File: src/rtl/pwm_ctrl_pkg.sv
// Shared definitions for the PWM ramp controller.
//   DefDw   : default duty word width, matches the PWM block's duty input.
//   state_e : sequencer states (idle, ramping, dead-time, emergency stop).
package pwm_ctrl_pkg;

  localparam int unsigned DefDw = 4;

  typedef enum logic [1:0] {
    StIdle,
    StRamp,
    StDead,
    StEstop
  } state_e;

endpackage

File: src/rtl/pwm_tick_div.sv
// Period-tick prescaler for the duty ramp.
//   CLK    : system clock, rising edge
//   RST    : synchronous active-high reset
//   clear  : hold the count at zero (asserted whenever not ramping)
//   tick   : one-cycle PWM period pulse
//   strobe : pulses on every RAMP_DIV-th tick after the count leaves clear
module pwm_tick_div #(
  parameter int unsigned RAMP_DIV = 4
) (
  input  logic CLK,
  input  logic RST,
  input  logic clear,
  input  logic tick,
  output logic strobe
);

  localparam int unsigned CW = (RAMP_DIV > 1) ? $clog2(RAMP_DIV) : 1;
  localparam logic [CW-1:0] Last = CW'(RAMP_DIV - 1);

  logic [CW-1:0] cnt_q, cnt_d;

  assign strobe = tick && !clear && (cnt_q == Last);

  always_comb begin
    cnt_d = cnt_q;
    if (clear) begin
      cnt_d = '0;
    end else if (tick) begin
      cnt_d = (cnt_q == Last) ? '0 : cnt_q + 1'b1;
    end
  end

  always_ff @(posedge CLK) begin
    if (RST) begin
      cnt_q <= '0;
    end else begin
      cnt_q <= cnt_d;
    end
  end

endmodule

File: src/rtl/pwm_ramp_ctrl.sv
// Speed/direction sequencer for the motor PWM generator.
// Slews duty_out toward the commanded duty on ramp strobes; reversals ramp to zero,
// disable the bridge for a dead time, flip direction, then ramp back up.
//   CLK, RST          : clock and synchronous active-high reset
//   period_tick       : one-cycle pulse at each PWM period start
//   cmd_valid/ready   : command handshake; cmd_duty/cmd_dir are the new target
//   estop             : level-sensitive emergency stop
//   duty_out, dir_out : duty word and H-bridge direction
//   enable_out        : H-bridge enable
//   at_target, busy   : settled at the target / not settled
module pwm_ramp_ctrl
  import pwm_ctrl_pkg::*;
#(
  parameter int unsigned DW         = DefDw,
  parameter int unsigned STEP       = 1,
  parameter int unsigned RAMP_DIV   = 4,
  parameter int unsigned DEAD_TICKS = 2
) (
  input  logic          CLK,
  input  logic          RST,
  input  logic          period_tick,
  input  logic          cmd_valid,
  output logic          cmd_ready,
  input  logic [DW-1:0] cmd_duty,
  input  logic          cmd_dir,
  input  logic          estop,
  output logic [DW-1:0] duty_out,
  output logic          dir_out,
  output logic          enable_out,
  output logic          at_target,
  output logic          busy
);

  localparam int unsigned DCW = $clog2(DEAD_TICKS + 1);
  localparam logic [DW-1:0]  StepD    = DW'(STEP);
  localparam logic [DCW-1:0] DeadLoad = DCW'(DEAD_TICKS);

  state_e         state_q, state_d;
  logic [DW-1:0]  duty_q, duty_d, tgt_duty_q, tgt_duty_d, eff;
  logic           dir_q, dir_d, en_q, en_d, tgt_dir_q, tgt_dir_d;
  logic [DCW-1:0] dead_q, dead_d;
  logic           dir_mismatch, strobe;

  // Move cur toward tgt by StepD, landing exactly on tgt rather than overshooting.
  function automatic logic [DW-1:0] step_toward(logic [DW-1:0] cur, logic [DW-1:0] tgt);
    if (cur < tgt) begin
      return ((tgt - cur) <= StepD) ? tgt : cur + StepD;
    end else begin
      return ((cur - tgt) <= StepD) ? tgt : cur - StepD;
    end
  endfunction

  pwm_tick_div #(
    .RAMP_DIV(RAMP_DIV)
  ) u_div (
    .CLK   (CLK),
    .RST   (RST),
    .clear (state_q != StRamp),
    .tick  (period_tick && !estop),
    .strobe(strobe)
  );

  assign dir_mismatch = (tgt_dir_q != dir_q);
  // A pending reversal ramps to zero first.
  assign eff          = dir_mismatch ? '0 : tgt_duty_q;

  assign cmd_ready  = (state_q != StEstop);
  assign duty_out   = duty_q;
  assign dir_out    = dir_q;
  assign enable_out = en_q;
  assign at_target  = (state_q == StIdle) && (duty_q == tgt_duty_q) && !dir_mismatch;
  assign busy       = !at_target;

  always_comb begin
    state_d    = state_q;
    duty_d     = duty_q;
    dir_d      = dir_q;
    en_d       = en_q;
    tgt_duty_d = tgt_duty_q;
    tgt_dir_d  = tgt_dir_q;
    dead_d     = dead_q;

    if (estop) begin
      // Any command presented on the entry cycle is dropped.
      state_d    = StEstop;
      duty_d     = '0;
      en_d       = 1'b0;
      tgt_duty_d = '0;
    end else begin
      if (cmd_valid && cmd_ready) begin
        tgt_duty_d = cmd_duty;
        tgt_dir_d  = cmd_dir;
      end
      unique case (state_q)
        StIdle: begin
          if (duty_q != eff) begin
            state_d = StRamp;
          end else if (dir_mismatch) begin
            state_d = StDead;
            en_d    = 1'b0;
            dead_d  = DeadLoad;
          end
        end
        StRamp: begin
          if (duty_q == eff) begin
            if (dir_mismatch) begin
              state_d = StDead;
              en_d    = 1'b0;
              dead_d  = DeadLoad;
            end else begin
              state_d = StIdle;
            end
          end else if (strobe) begin
            duty_d = step_toward(duty_q, eff);
          end
        end
        StDead: begin
          if (period_tick) begin
            if (dead_q <= DCW'(1)) begin
              dir_d   = tgt_dir_q;
              en_d    = 1'b1;
              dead_d  = '0;
              state_d = StIdle;
            end else begin
              dead_d = dead_q - 1'b1;
            end
          end
        end
        StEstop: begin
          state_d = StDead;
          en_d    = 1'b0;
          dead_d  = DeadLoad;
        end
        default: state_d = StIdle;
      endcase
    end
  end

  always_ff @(posedge CLK) begin
    if (RST) begin
      state_q    <= StIdle;
      duty_q     <= '0;
      dir_q      <= 1'b0;
      en_q       <= 1'b1;
      tgt_duty_q <= '0;
      tgt_dir_q  <= 1'b0;
      dead_q     <= '0;
    end else begin
      state_q    <= state_d;
      duty_q     <= duty_d;
      dir_q      <= dir_d;
      en_q       <= en_d;
      tgt_duty_q <= tgt_duty_d;
      tgt_dir_q  <= tgt_dir_d;
      dead_q     <= dead_d;
    end
  end

endmodule

File: config.mk
export PLATFORM = asap7
export DESIGN_NAME = pwm_ramp_ctrl
export DESIGN_NICKNAME = d
export VERILOG_FILES = /design/src/rtl/pwm_ctrl_pkg.sv /design/src/rtl/pwm_tick_div.sv /design/src/rtl/pwm_ramp_ctrl.sv
export SDC_FILE = /design/constraint.sdc
export NUM_CORES = 1
export LEC_CHECK = 0
export ABC_AREA = 1
export BUFFER_PORTS_ARGS = -buffer_cell BUFx2_ASAP7_75t_R
export CORE_UTILIZATION = 45
export CORNER = BC
export DETAILED_ROUTE_END_ITERATION = 8
export MAX_ROUTING_LAYER = M5
export PLACE_DENSITY = 0.69
export SLEW_MARGIN = 20
export SYNTH_ARGS = -nofsm -noshare
export SYNTH_HDL_FRONTEND = slang
export SYNTH_HIERARCHICAL = 1
export SYNTH_MINIMUM_KEEP_SIZE = 0
export SYNTH_SLANG_ARGS = --single-unit
File: constraint.sdc
# times in ps, capacitances in fF
create_clock -name CLK -period 520 [get_ports CLK]
set_clock_uncertainty 5 [all_clocks]
set_input_delay 104 -clock CLK [delete_from_list [all_inputs] [get_ports CLK]]
set_output_delay 104 -clock CLK [all_outputs]
set_load 3 [all_outputs]
==> impl_metrics.toml, run 1 <==
[sta]
hold_viol = 0
setup_violations = 0
fmax_mhz = 2440
slew_headroom_pct = 64.9
slew_violations = 0
finalCritPeriodShare_pct = 78.8
min_period_ps = 410
timing.setup.tns_ps = 0
worst_pin_slew_ps = 112
rsz0062_at_grt = "no"
worst_slack_ps = 110

[clock_network]
clock_tree.root_cell = "BUFx2"
clock_latency_ps = 33
h-tree-depth = 1
hold_buffers = 0
clock-sinks = 17
clk_pin_slew_worst_paths_ps = 22
cts_tree = "built"
cts_setup_buffers = 0
cts_resized = 0
cts_buffer_depth = 2
cts_buffers = 3

[final_layout]
syn_to_final_growth_pct = 11.1
final_nets = 234
drive_above_1_share_pct = 30.8
n_antenna_cell = 0
fillCellCount = 288

[detailed_routing]
via_count = 1557
wl_per_cell_um = 1.35
wl_m4_um = 11
drt_first_pass_iters = 2
drt-total-wl_um = 369
m2_length_um = 161
postRouteAntennaNets = 0
route.m3.wl_um = 183
drcViolationCount = 0
vias_per_cell = 5.70
dr.first_iter.drc_count = 14

[job]
drv_cap = 0

[synthesis]
post_synth.cell_area_avg_um2 = 0.118
ys_seq_elements = 17
ys_async_sr_fraction_pct = 0
syn_area_um2 = 24.1
synth_common_cells = "31 x INVx1, 24 x AOI21x1, 24 x NAND2x1, 17 x DFFHQNx1, 16 x NOR2x1"
ys_seq_area_share_pct = 20.5
synth_top_area_cell = "DFFHQNx1"
ys.flop_type = "DFFHQNx1"
yosys_warnings = 33
synth_adder_area_share_pct = 1.69
synth_top_area_share_pct = 20.5
synth_compound_area_share_pct = 28.1
synth_nets = 216
synth_xor_area_share_pct = 5.38
yosysMostFrequentCell = "INVx1"
netlist_instances = 204
synth_cell_types = 28
yosys.area_share.simple_pct = 36.0
synth_comb_area_leader = "simple AND/OR/NAND/NOR gates"
ys_top_cells_by_area = "DFFHQNx1 21%, AOI21x1 12%, NAND2x1 8.7%"

[global_route]
grt_overflow = 0
grt_max_degree = 13
grt_pass1_wl_um = 666
grt_pass1_vias = 1568
grt_use_total_pct = 7.58

[place]
place.gp.congestion = 0.580
place_ws_ps = 149
dp_hpwl_um = 321
port-buffer-count = 18

[setup_path]
cp.arrival_ps = 301
crit_fanout = 12
start_kind = "flip-flop"
end_kind = "output port"
path_class = "reg2out"
crit_required_ps = 411

[power_and_ir_drop]
p_per_area_nw_per_um2 = 5390
ir_drop_v = 0.00105
leakagePower_uw = 0.0167

[floorplanning]
io_pins = 19
dieArea_um2 = 86.9
coreArea_um2 = 51.2
die_w_um = 9.32
rows = 26
die_h_um = 9.32
initial_core_util_pct = 47.2

[worst_hold_path]
hp-class = "reg2reg"

[status]
outcome = "finished, final reports clean"
==> layout by cell type (no fill, tap or decap) <==
master    count
BUFx2        22
OA211x2       2
AO21x1       10
DFFHQNx1     17
AO22x1        1
AOI21x1      24
FAx1          2
NOR3x1        5
NAND3x2       2
AO21x2        1
OR2x2         1
INVx3         2
XOR2x2        7
AND2x2        7
AND3x4        1
NOR2x2        3
INVx1        31
NAND3x1       7
XNOR2x1       1
NAND2x2       7
AND3x1        2
AND2x4        1
NAND2x1      24
NOR2x1       16
INVx2         1
OAI21x1      13
OA21x2       11
==> through the flow <==
stage	hold WS [ps]	util [%]	total power [µW]	cells	cell area, µm²
2_1_floorplan	29.1	-	114	204	24.1
3_3_place_gp	30.0	51.8	121	269	26.5
3_5_place_dp	30.7	51.8	121	269	26.5
4_1_cts	31.1	52.4	146	273	26.8
5_1_grt	32.6	52.4	150	273	26.8
6_report	30.6	52.4	145	273	26.8
==> layer usage <==
layer	global-route usage (%)	share of wire [%]	vias up
M1	-	-	681
M4	1.13	3.0	14
M5	1.91	3.5	0
M3	11.7	50	34
M2	13.5	44	828
M6	-	0	0
M7	-	0	-
==> sequential cells by signal, summed over array words and instances (netlist names) <==
| name | cells |
|---|---|
| duty_out | 4 |
| tgt_dir_q | 1 |
| u_div/cnt_q | 2 |
| dead_q | 2 |
| state_q | 2 |
| dir_out | 1 |
| enable_out | 1 |
| tgt_duty_q | 4 |
==> power by group <==
part | leakage (µW) | switching (µW) | total (µW) | internal, µW
Combinational | 0.0137 | 39.8 | 62.5 | 22.7
Sequential | 0.00276 | 3.47 | 56.0 | 52.5
Clock | 0.000174 | 15.7 | 26.0 | 10.3
==> kinds of logic (layout without fill, tap and decap cells) <==
logic type | after synthesis | after routing
AO/OA/AOI/OAI | 62 | 62
XOR/XNOR | 8 | 8
adder cells (fa/ha/maj) | 2 | 2
buffers and inverters | 39 | 56
flip-flops | 17 | 17
AND/OR/NAND/NOR | 76 | 76
==> area by class of cell <==
cell class	instances	area, µm²	area share, %
inverter	34	1.56	5.82
multi-input combinational	148	17.2	64.1
timing repair buffer	18	1.31	4.89
sequential	17	4.96	18.5
tap	52	1.52	5.66
clock buffer	4	0.292	1.09
==> worst max-delay path: stages, from the launching register on <==
cell,delay (ps)
DFFHQNx1,54
XNOR2x1,53
NAND2x1,40
XOR2x2,41
NOR2x2,13
NAND2x2,14
INVx3,10
NAND3x2,12
INVx1,7
BUFx2,17
==> path summary, 6_finish.rpt <==
check                endpoint  cells after the start  startpoint  slack (ps)
setup / recovery    at_target                      9   tgt_dir_q         110
hold / removal     enable_out                      1  enable_out          31
setup reg to reg  duty_out[2]                     11   tgt_dir_q         213
hold reg to reg    enable_out                      1  enable_out          31
No activity file was read; power rests on OpenSTA's default activity.
==> inputs of run 2 (changes only) <==
- PLACE_DENSITY: 0.69 -> 0.72
- clock period: 520 -> 360 ps (I/O delays scaled with it)
==> impl_metrics.toml, run 2 (synthesized netlist as in run 1, its figures left out) <==
[clock_network]
clock_latency_ps = 33
hold_buffers = 0
h-tree-depth = 1
cts_tree = "built"
cts_buffer_depth = 2
cts_buffers = 3
cts_setup_buffers = 0
clock-sinks = 17
clk_pin_slew_worst_paths_ps = 23
cts_resized = 0
clock_tree.root_cell = "BUFx2"

[place]
place.gp.congestion = 0.573
port-buffer-count = 18
dp_hpwl_um = 319
place_ws_ps = 57.2

[sta]
rsz0062_at_grt = "no"
hold_ws_ps = 30.3
worst_slack_ps = 18.1
worst_pin_slew_ps = 72.0
finalCritPeriodShare_pct = 95.0
hold_viol = 0
slew_violations = 0
fmax_mhz = 2920
slew_headroom_pct = 77.5
min_period_ps = 342
setup_violations = 0
timing.setup.tns_ps = 0

[final_layout]
final_util_pct = 52.7
fillCellCount = 295
final_cell_mix = "31 x INVx1, 24 x NAND2x1, 24 x AOI21x1"
register_area_um2 = 4.96
layout_commonest_cell = "INVx1"
multiInputGateArea_um2 = 17.2
n_antenna_cell = 0
syn_to_final_growth_pct = 11.8
drive_above_1_share_pct = 31.4
final_nets = 236

[detailed_routing]
drt-total-wl_um = 368
drt_first_pass_iters = 4
dr.first_iter.drc_count = 12
drcViolationCount = 0
vias_per_cell = 5.91
wl_per_cell_um = 1.34
postRouteAntennaNets = 0
via_count = 1624

[floorplanning]
die_h_um = 9.32
coreArea_um2 = 51.2
die_w_um = 9.32
io_pins = 19
dieArea_um2 = 86.9
rows = 26
initial_core_util_pct = 47.2

[global_route]
grt_pass1_vias = 1605
grt_overflow = 0
grt_pass1_wl_um = 666
grt_max_degree = 10
grt_use_total_pct = 7.51

[power_and_ir_drop]
p_per_area_nw_per_um2 = 7780
leakagePower_uw = 0.0169
ir_drop_v = 0.00133

[setup_path]
crit_required_ps = 283
crit_fanout = 9
cp.arrival_ps = 265
end_kind = "output port"
path_class = "reg2out"
start_kind = "flip-flop"

[status]
outcome = "finished, final reports clean"

[worst_hold_path]
hp-class = "reg2reg"

[job]
drv_cap = 0
## run 2: cell types whose count changed in the layout (fill, tap and decap cells not counted), sizes merged
cell  change
BUF       +2
## run 2: metrics by stage
step	power (µW)	std cells	cell area [µm²]
floorplan	164	204	24.1
global route	217	275	27.0
CTS	211	275	27.0
finish	210	275	27.0
global placement	175	271	26.7
detailed placement	175	271	26.7
## run 2: power by group
group | switching (µW) | total, µW | internal, µW
registers | 4.94 | 80.8 | 75.8
clock network | 23.3 | 38.2 | 14.9
logic | 57.5 | 90.9 | 33.4
## run 2: critical path, cell delays in order (launching register included)
cell	delay [ps]
DFFHQNx1	53
XNOR2x1	31
BUFx3	30
NAND2x1	15
XOR2x2	27
NOR2x1	10
NAND2x2	17
INVx3	10
NAND3x2	12
INVx1	7
BUFx2	17
## run 2: final timing paths
check        slack, ps       start     endpoint  cells past startpoint
max                 18   tgt_dir_q    at_target                     10
min                 30  enable_out   enable_out                      1
max reg2reg         68   tgt_dir_q  duty_out[2]                     12
min reg2reg         30  enable_out   enable_out                      1
## run 2: final cells by class
class                   count  share of cell area (%)
well taps                  52                    5.62
clock buffers               4                    1.08
repair buffers             20                    5.51
multi-input cells         148                    63.6
inverters                  34                    5.78
flip-flops and latches     17                    18.4
## run 2: per-layer routing
layer	global-route usage (%)	routed length, µm	vias up
M5	2.30	13	0
M1	-	-	685
M3	11.7	182	58
M4	1.22	18	14
M7	-	0	-
M6	-	0	0
M2	12.8	154	867
